===== config.mk =====
export PLATFORM = ihp-sg13g2
export DESIGN_NAME = riscv_hazard_unit
export DESIGN_NICKNAME = d
export VERILOG_FILES = /design/src/rtl/riscv_pkg.sv /design/src/rtl/riscv_hazard_slot.sv /design/src/rtl/riscv_hazard_unit.sv
export SDC_FILE = /design/constraint.sdc
export NUM_CORES = 1
export LEC_CHECK = 0
export ABC_AREA = 1
export BUFFER_PORTS_ARGS = -buffer_cell sg13g2_buf_2
export CAP_MARGIN = 0
export CORE_AREA = 20 20 193 110
export DETAILED_ROUTE_END_ITERATION = 10
export DIE_AREA = 0 0 213 130
export GPL_ROUTABILITY_DRIVEN = 1
export HOLD_SLACK_MARGIN = 0.03
export PLACE_DENSITY = 0.38
export SYNTH_ARGS = -nofsm -noshare
export SYNTH_HDL_FRONTEND = slang
export SYNTH_SLANG_ARGS = --single-unit

===== constraint.sdc =====
create_clock -name clk -period 3 [get_ports clk]
set_input_delay 0.45 -clock clk [delete_from_list [all_inputs] [get_ports clk]]
set_output_delay 0.45 -clock clk [all_outputs]
set_load 0.01 [all_outputs]

===== src/rtl/riscv_pkg.sv =====
// Shared definitions for the RISC-V pipeline-control logic: register index width,
// forwarding-select encoding and the instruction-type code tracked per slot.
package riscv_pkg;

    localparam int REG_WIDTH = 5;
    localparam int FWD_SEL_W = 3;

    localparam logic [FWD_SEL_W-1:0] FWD_RF = 3'd0;

    typedef enum logic {
        INSTR_OTHER = 1'b0,
        IS_LOAD     = 1'b1
    } instr_type_e;

    // Result of slot k is selected with code k+1.
    function automatic logic [FWD_SEL_W-1:0] fwd_slot(input logic [FWD_SEL_W-1:0] k);
        return k + 3'd1;
    endfunction

endpackage


===== src/rtl/riscv_hazard_slot.sv =====
// One tracked pipeline slot: valid/rd/rde/type of an in-flight instruction,
// with a bubble input that turns the incoming entry into an empty slot.
module riscv_hazard_slot
    import riscv_pkg::*;
#(
    parameter int REG_WIDTH = riscv_pkg::REG_WIDTH
) (
    input  logic                 clk,
    input  logic                 reset,
    input  logic                 in_valid,
    input  logic                 in_bubble,
    input  logic [REG_WIDTH-1:0] in_rd,
    input  logic                 in_rde,
    input  instr_type_e          in_type,
    output logic                 out_valid,
    output logic [REG_WIDTH-1:0] out_rd,
    output logic                 out_rde,
    output instr_type_e          out_type
);

    logic                 valid_d, valid_q;
    logic [REG_WIDTH-1:0] rd_d, rd_q;
    logic                 rde_d, rde_q;
    instr_type_e          type_d, type_q;

    always_comb begin
        valid_d = in_valid & ~in_bubble;
        rd_d    = in_rd;
        rde_d   = in_rde;
        type_d  = in_type;
    end

    always_ff @(posedge clk or negedge reset) begin
        if (!reset) begin
            valid_q <= 1'b0;
            rd_q    <= '0;
            rde_q   <= 1'b0;
            type_q  <= INSTR_OTHER;
        end else begin
            valid_q <= valid_d;
            rd_q    <= rd_d;
            rde_q   <= rde_d;
            type_q  <= type_d;
        end
    end

    assign out_valid = valid_q;
    assign out_rd    = rd_q;
    assign out_rde   = rde_q;
    assign out_type  = type_q;

endmodule


===== src/rtl/riscv_hazard_unit.sv =====
// Pipeline hazard unit: tracks in-flight destinations from execute to RF write
// and derives stall, flush and per-operand forwarding selects for decode.
module riscv_hazard_unit
    import riscv_pkg::*;
#(
    parameter int REG_WIDTH = riscv_pkg::REG_WIDTH,
    parameter int STAGES    = 3,
    parameter int FWD_EN    = 1,
    parameter int LOAD_LAT  = 1,
    parameter int CNT_WIDTH = 16
) (
    input  logic                 clk,
    input  logic                 reset,
    input  logic                 id_valid,
    input  logic [REG_WIDTH-1:0] id_rs1,
    input  logic                 id_rs1e,
    input  logic [REG_WIDTH-1:0] id_rs2,
    input  logic                 id_rs2e,
    input  logic [REG_WIDTH-1:0] id_rd,
    input  logic                 id_rde,
    input  logic                 id_is_load,
    input  logic                 ex_taken,
    output logic                 stall,
    output logic                 flush,
    output logic [FWD_SEL_W-1:0] fwd_sel1,
    output logic [FWD_SEL_W-1:0] fwd_sel2,
    output logic [CNT_WIDTH-1:0] stall_cnt
);

    localparam logic [FWD_SEL_W-1:0] LOAD_LAT_C = 3'(LOAD_LAT);

    logic                 slot_valid [STAGES];
    logic [REG_WIDTH-1:0] slot_rd    [STAGES];
    logic                 slot_rde   [STAGES];
    instr_type_e          slot_type  [STAGES];

    logic                 chain_valid  [STAGES];
    logic                 chain_bubble [STAGES];
    logic [REG_WIDTH-1:0] chain_rd     [STAGES];
    logic                 chain_rde    [STAGES];
    instr_type_e          chain_type   [STAGES];

    // Slot 0 is fed from decode; every other slot shifts from its younger neighbour.
    genvar gi;
    generate
        for (gi = 0; gi < STAGES; gi++) begin : g_slot
            if (gi == 0) begin : g_head
                assign chain_valid[gi]  = id_valid;
                assign chain_bubble[gi] = stall | flush;
                assign chain_rd[gi]     = id_rd;
                assign chain_rde[gi]    = id_rde;
                assign chain_type[gi]   = id_is_load ? IS_LOAD : INSTR_OTHER;
            end else begin : g_tail
                assign chain_valid[gi]  = slot_valid[gi-1];
                assign chain_bubble[gi] = 1'b0;
                assign chain_rd[gi]     = slot_rd[gi-1];
                assign chain_rde[gi]    = slot_rde[gi-1];
                assign chain_type[gi]   = slot_type[gi-1];
            end

            riscv_hazard_slot #(
                .REG_WIDTH (REG_WIDTH)
            ) u_slot (
                .clk       (clk),
                .reset     (reset),
                .in_valid  (chain_valid[gi]),
                .in_bubble (chain_bubble[gi]),
                .in_rd     (chain_rd[gi]),
                .in_rde    (chain_rde[gi]),
                .in_type   (chain_type[gi]),
                .out_valid (slot_valid[gi]),
                .out_rd    (slot_rd[gi]),
                .out_rde   (slot_rde[gi]),
                .out_type  (slot_type[gi])
            );
        end
    endgenerate

    logic                 hit1, hit2;
    logic [FWD_SEL_W-1:0] idx1, idx2;
    logic                 op1_stall, op2_stall;

    always_comb begin
        hit1 = 1'b0;
        hit2 = 1'b0;
        idx1 = '0;
        idx2 = '0;
        // Scan oldest to youngest so the youngest producer is the last one kept.
        for (int k = STAGES - 1; k >= 0; k--) begin
            if (slot_valid[k] && slot_rde[k] && slot_rd[k] == id_rs1) begin
                hit1 = 1'b1;
                idx1 = 3'(k);
            end
            if (slot_valid[k] && slot_rde[k] && slot_rd[k] == id_rs2) begin
                hit2 = 1'b1;
                idx2 = 3'(k);
            end
        end
        hit1 = hit1 & id_rs1e & (id_rs1 != '0);
        hit2 = hit2 & id_rs2e & (id_rs2 != '0);

        if (FWD_EN != 0) begin
            op1_stall = hit1 & (slot_type[idx1] == IS_LOAD) & (idx1 < LOAD_LAT_C);
            op2_stall = hit2 & (slot_type[idx2] == IS_LOAD) & (idx2 < LOAD_LAT_C);
            fwd_sel1  = (hit1 && !op1_stall) ? fwd_slot(idx1) : FWD_RF;
            fwd_sel2  = (hit2 && !op2_stall) ? fwd_slot(idx2) : FWD_RF;
        end else begin
            op1_stall = hit1;
            op2_stall = hit2;
            fwd_sel1  = FWD_RF;
            fwd_sel2  = FWD_RF;
        end

        flush = ex_taken;
        stall = id_valid & (op1_stall | op2_stall) & ~ex_taken;
    end

    logic [CNT_WIDTH-1:0] stall_cnt_d, stall_cnt_q;

    always_comb begin
        stall_cnt_d = stall_cnt_q;
        if (stall && (stall_cnt_q != '1)) begin
            stall_cnt_d = stall_cnt_q + CNT_WIDTH'(1);
        end
    end

    always_ff @(posedge clk or negedge reset) begin
        if (!reset) begin
            stall_cnt_q <= '0;
        end else begin
            stall_cnt_q <= stall_cnt_d;
        end
    end

    assign stall_cnt = stall_cnt_q;

endmodule


==> reports/qor.txt, run 1 <==
post-layout min period: 2.20 ns
slowest stage cell, crit path: nor4_1
NetSw: 0.000183 W
DR iter-0 viols: 30
synthesized netlist cell count: 234
Reg power frac: 62.4%
initial antenna violation count: 0
Synth-to-Final Area Change: 17.6%
first-pass GRT wire length: 12300 um
Crit Path Category: primary input to output pin
footprint of the multi-input gates: 0.00156 sq mm
hold_ws: 0.206 ns
most frequent cells in the layout: buf_2, nand2_1, dfrbpq_1, inv_1, nand3_1
CP cell instances: buf_2, inv_1, nor2_1, nor2_1, o21ai_1, nor4_1, nand2_1, a21oi_2, buf_1, buf_2
all-layer global routing usage: 4.19%
Synth Cell Area: 0.00366 sq mm
Vias: 1637
max_slew headroom: 87.2%
vias in the first global route: 1810
Inst Count DP: 283
Data required, critical path: 2.55 ns
DR WL/cell: 27.3 um
Static Leakage: 684 nW
crit start category: primary input
setup_tns: 0 ns
clock skew: 0.00313 ns
Post-Syn Area per Cell: 15.6 sq um
fmax: 455 MHz
Synth Flop Type: dfrbpq_1
final cell count without fillers: 294
Die ar.: 0.0277 sq mm
Num CTS Buffers: 9
status: completed
Max-Cap Viols: 0
commonest non-fill, non-tap cell in the layout: buf_2
Die W: 213 um
Overall Power: 0.00112 W
actual slew at the worst max-slew pin: 0.320 ns
Rows: 23
drt drc: 0
register area: 0.00186 sq mm
worst-path fanout max: 6
clk sinks: 38
Worst-path clk slew: 0.03 ns
Post-DP HPWL: 6510 um
IO Port Bufs: 44
largest net degree at the start of global routing: 9
fill count: 1033
Tightest Hold Check Type: flop to flop
post-CTS setup buffer count: 0
Power Dens Cells: 260 mW/mm^2
TritonCTS clock tree: built
drt total wl: 8030 um
Resized cells post-CTS: 0
Max clock buf depth: 2
Placeable Area: 0.0150 sq mm
share of cells above drive strength 1: 23.8%
worst skew pair latency: 0.18 ns
switching share of total power: 16.4%
Pins Over Slew Limit: 0
fin crit share: 73.3%
crit end category: output pin
YS warnings: 1
n_taps: 0
Post-CTS Hold Fix Bufs: 0
Via density: 5.57
Int Pwr: 0.000936 W
n_diodes: 0
unrepaired setup endpoints after global routing: no
Worst R2R Setup Slack: 0.89 ns
power share of the combinational group: 4.8%
# setup viols final: 0
Post-DRT Antenna Nets: 0
sequential share of the synthesized area: 50.9%
Initial Util: 24.3%
Clk pwr share: 32.9%
setup ws final: 0.800 ns
I/O pins: 47
H-tree depth: 3
Die Y: 130 um
Remaining Overflow, GRT: 0
routability-driven placement congestion ratio: 0.487
pre-CTS WS: 0.784 ns
register bit total from synthesis: 38
root buffer cell: buf_8
nets: 317
CP peak stage delay: 0.29 ns
maximum vdd drop: 2.21 mV
max-fanout violation count: 0
Crit path arrival time: 1.75 ns
1st-pass router iterations: 4
post-synthesis cell type count: 27
Fin. Hold Viols: 0
[per-layer routing]
metal | GRT usage, % | routed length (um) | vias up
Metal1 | - | - | 904
Metal2 | 8.57 | 3690 | 718
Metal3 | 8.18 | 4220 | 15
Metal4 | 0 | 132 | 0
Metal5 | 0 | 0 | -
[cell families (layout without fill, tap and decap cells)]
family / after synthesis / after routing / share of synthesized area, %
AND/OR/NAND/NOR: 126 / 126 / 30.2
flip-flops: 38 / 38 / 50.9
buffers and inverters: 33 / 92 / 6.10
XOR/XNOR: 19 / 19 / 7.54
AO/OA/AOI/OAI: 17 / 17 / 5.01
other: 1 / 2 / 0.199
[cells in the mapped netlist, types with 6 or more instances]
library cell / number / area, sq um
dfrbpq_1: 38 / 1860
nor4_1: 6 / 65.3
nand2_2: 10 / 109
nor2_1: 20 / 145
nand3_1: 22 / 200
nor2b_1: 13 / 118
a21oi_1: 7 / 63.5
nand2_1: 39 / 283
xnor2_1: 9 / 131
xor2_1: 10 / 145
inv_1: 25 / 136
[sequential cells by signal, indices dropped and copies added, names as in the netlist]
signal	cells
stall_cnt	16
g_slot.u_slot.out_rde	3
g_slot.u_slot.out_rd	15
g_slot.u_slot.out_valid	3
g_slot.u_slot.out_type	1
[critical path, delay by kind of cell]
kind / cells / cell delay [ns]
compound gates: 2 / 0.21
buf+inv: 4 / 0.48
simple gates: 4 / 0.60
[per-stage QoR]
step / utilization, % / area, sq um
6_report: 28.6 / 4300
5_1_grt: 28.6 / 4300
4_1_cts: 28.6 / 4300
3_5_place_dp: 27.1 / 4080
3_3_place_gp: 27.1 / 4080
2_1_floorplan: - / 3660
[final timing paths]
| path | start | to | depth (start not counted) |
|---|---|---|---|
| max | id_rs2[3] | stall | 10 |
| min | g_slot[1].u_slot.out_rde | g_slot[2].u_slot.out_rde | 0 |
| max reg2reg | stall_cnt[0] | stall_cnt[5] | 11 |
| min reg2reg | g_slot[1].u_slot.out_rde | g_slot[2].u_slot.out_rde | 0 |
| max in group asynchronous | reset | stall_cnt[6] | 3 |
| min in group asynchronous | reset | stall_cnt[9] | 1 |
[final cells by class]
type                       count  share of cell area [%]
timing repair buffer          53                    10.8
multi-input combinational    162                    36.4
sequential                    38                    43.3
tie                            2                   0.338
clock buffer                   9                    4.94
inverter                      28                    4.01
clock inverter                 2                   0.253
[power groups by stage]
stage	Combinational (W)	Clock (W)	Sequential, W
6_report	0.0000533	0.000368	0.000698
5_1_grt	0.0000596	0.000405	0.000699
4_1_cts	0.0000537	0.000382	0.000698
3_5_place_dp	0.0000534	0	0.000704
3_3_place_gp	0.0000540	0	0.000705
2_1_floorplan	0.0000247	0	0.000702
(Power assumes the default switching activity.)
==> run 2: changes to the inputs <==
==> constraint.sdc (replaced) <==
create_clock -name clk -period 2.2 [get_ports clk]
set_input_delay 0.33 -clock clk [delete_from_list [all_inputs] [get_ports clk]]
set_output_delay 0.33 -clock clk [all_outputs]
set_load 0.01 [all_outputs]
==> run 2 against run 1 <==
  * Cell area is 1.6% higher
  * Combinational power grew 38%
  * Final cell count rose by 2.7%
  * Wire length rose by 3.2%
  * Hold slack lost 0.0034 ns
  * Total power grew 36%
  * Largest power group unchanged
==> reports/qor.txt, run 2 (synthesis results as in run 1) <==
vias in the first global route: 1885 (was 1810)
first-pass GRT wire length: 12700 um (was 12300 um)
worst-path fanout max: 8 (was 6)
pre-CTS WS: 0.119 ns (was 0.784 ns)
post-layout util: 29.1% (was 28.6%)
most frequent cells in the layout: buf_2, nand2_1, dfrbpq_1, inv_1, nand3_1 (unchanged)
nets: 325 (was 317)
Post-DRT Antenna Nets: 0 (unchanged)
drt drc: 0 (unchanged)
unrepaired setup endpoints after global routing: no (unchanged)
Worst R2R Setup Slack: 0.29 ns (was 0.89 ns)
Die ar.: 0.0277 sq mm (unchanged)
commonest non-fill, non-tap cell in the layout: buf_2 (unchanged)
max-fanout violation count: 0 (unchanged)
Worst-path clk slew: 0.03 ns (about the same)
max reg flops: 16 (unchanged)
clock skew: 0.00249 ns (was 0.00313 ns)
H-tree depth: 3 (unchanged)
crit path to: stall_cnt[4] (was stall)
setup ws final: 0.288 ns (was 0.800 ns)
fill count: 1021 (was 1033)
Via density: 5.48 (was 5.57)
post-layout min period: 1.91 ns
share of cells above drive strength 1: 23.8% (about the same)
Initial Util: 24.3% (unchanged)
DR WL/cell: 27.5 um (was 27.3 um)
Power Dens Cells: 349 mW/mm^2 (was 260 mW/mm^2)
routability-driven placement congestion ratio: 0.485 (was 0.487)
worst skew pair latency: 0.17 ns (was 0.18 ns)
drt total wl: 8290 um (was 8030 um)
Pins Over Slew Limit: 0 (unchanged)
setup_tns: 0 ns (unchanged)
Placeable Area: 0.0150 sq mm (unchanged)
IO Port Bufs: 44 (unchanged)
Crit path arrival time: 1.97 ns (was 1.75 ns)
Remaining Overflow, GRT: 0 (unchanged)
Max clock buf depth: 2 (unchanged)
R2R depth: 13 (was 11)
status: completed (unchanged)
root buffer cell: buf_8 (unchanged)
fin crit share: 86.9%
all-layer global routing usage: 4.22% (was 4.19%)
Post-DP HPWL: 6730 um (was 6510 um)
Data required, critical path: 2.25 ns (was 2.55 ns)
I/O pins: 47 (unchanged)
n_diodes: 0 (unchanged)
TritonCTS clock tree: built (unchanged)
1st-pass router iterations: 4 (unchanged)
RR Endpoint: stall_cnt[4] (was stall_cnt[5])
Overall Power: 0.00152 W (was 0.00112 W)
Static Leakage: 682 nW (was 684 nW)
Num CTS Buffers: 9 (unchanged)
maximum vdd drop: 4.42 mV (was 2.21 mV)
Die Y: 130 um (unchanged)
DR iter-0 viols: 71 (was 30)
Rows: 23 (unchanged)
n_taps: 0 (unchanged)
crit end category: flop (was output pin)
fmax: 523 MHz
max_slew headroom: 88.7% (was 87.2%)
largest net degree at the start of global routing: 9 (unchanged)
Resized cells post-CTS: 0 (unchanged)
Final Cell Area: 0.00437 sq mm (was 0.00430 sq mm)
min-delay src: g_slot[1].u_slot.out_rde (unchanged)
Tightest Hold Check Type: flop to flop (unchanged)
WHS Path Cells: 0 (unchanged)
crit start category: flop (was primary input)
Post-CTS Hold Fix Bufs: 0 (unchanged)
Synth-to-Final Area Change: 19.5% (was 17.6%)
# setup viols final: 0 (unchanged)
crit path from: stall_cnt[0] (was id_rs2[3])
Crit Path Category: flop to flop (was primary input to output pin)
actual slew at the worst max-slew pin: 0.282 ns (was 0.320 ns)
Max-Cap Viols: 0 (unchanged)
DP Area: 0.00411 sq mm (was 0.00408 sq mm)
initial antenna violation count: 0 (unchanged)
clk sinks: 38 (unchanged)
Die W: 213 um (unchanged)
RR Startpoint: stall_cnt[0] (unchanged)
Fin. Hold Viols: 0 (unchanged)
Vias: 1654 (was 1637)
==> run 2: layout make-up <==
class	count	area (sq um)	share of cell area [%]
multi-input cells	162	1560	35.8
flip-flops and latches	38	1860	42.6
tie cells	2	14.5	0.332
clock buffers	9	212	4.86
clock inverters	2	10.9	0.249
repair buffers	61	532	12.2
inverters	28	172	3.95
==> run 2: per-layer routing <==
| layer | routed length, um | vias up | GRT usage (%) |
|---|---|---|---|
| Metal2 | 3860 | 722 | 8.67 |
| Metal1 | - | 922 | - |
| Metal5 | 0 | - | 0 |
| Metal3 | 4390 | 10 | 8.22 |
| Metal4 | 37 | 0 | 0 |
==> run 2: repair_timing <==
| action | 4_1_cts | 5_1_grt |
|---|---|---|
| setup buffers | 0 | 4 |
| hold endpoints to repair | 0 | 0 |
| setup endpoints to repair | 0 | 8 |
==> run 2: worst min-delay path by stage <==
stage          slack (ns)                         end
2_1_floorplan        0.19  g_slot[1].u_slot.out_valid
3_3_place_gp         0.20    g_slot[2].u_slot.out_rde
3_5_place_dp         0.20    g_slot[2].u_slot.out_rde
4_1_cts              0.20    g_slot[2].u_slot.out_rde
5_1_grt              0.20    g_slot[2].u_slot.out_rde
6_report             0.20    g_slot[2].u_slot.out_rde
==> run 2: worst max-delay path, cell delays in order, from the launching register on <==
cell and delay, ns:
dfrbpq_1 0.23, nand2_2 0.10, nor3_2 0.17, nand4_1 0.14, buf_2 0.12, nor3_2 0.12
nand3_1 0.17, nor3_2 0.16, nand3_1 0.12, buf_1 0.16, buf_4 0.13, nand2_2 0.09
nand2_1 0.07, nand2_1 0.03
==> run 2: stage by stage <==
step | hold WS, ns | std cells
3_5_place_dp | 0.197 | 287
2_1_floorplan | 0.193 | 235
4_1_cts | 0.203 | 298
5_1_grt | 0.203 | 302
3_3_place_gp | 0.198 | 287
6_report | 0.203 | 302
==> run 2: report_power, final <==
group          total [W]  internal (W)  switching (W)
registers       0.000952      0.000941      0.0000110
clock network   0.000498      0.000303       0.000195
logic          0.0000738     0.0000321      0.0000417
total            0.00152       0.00128       0.000247
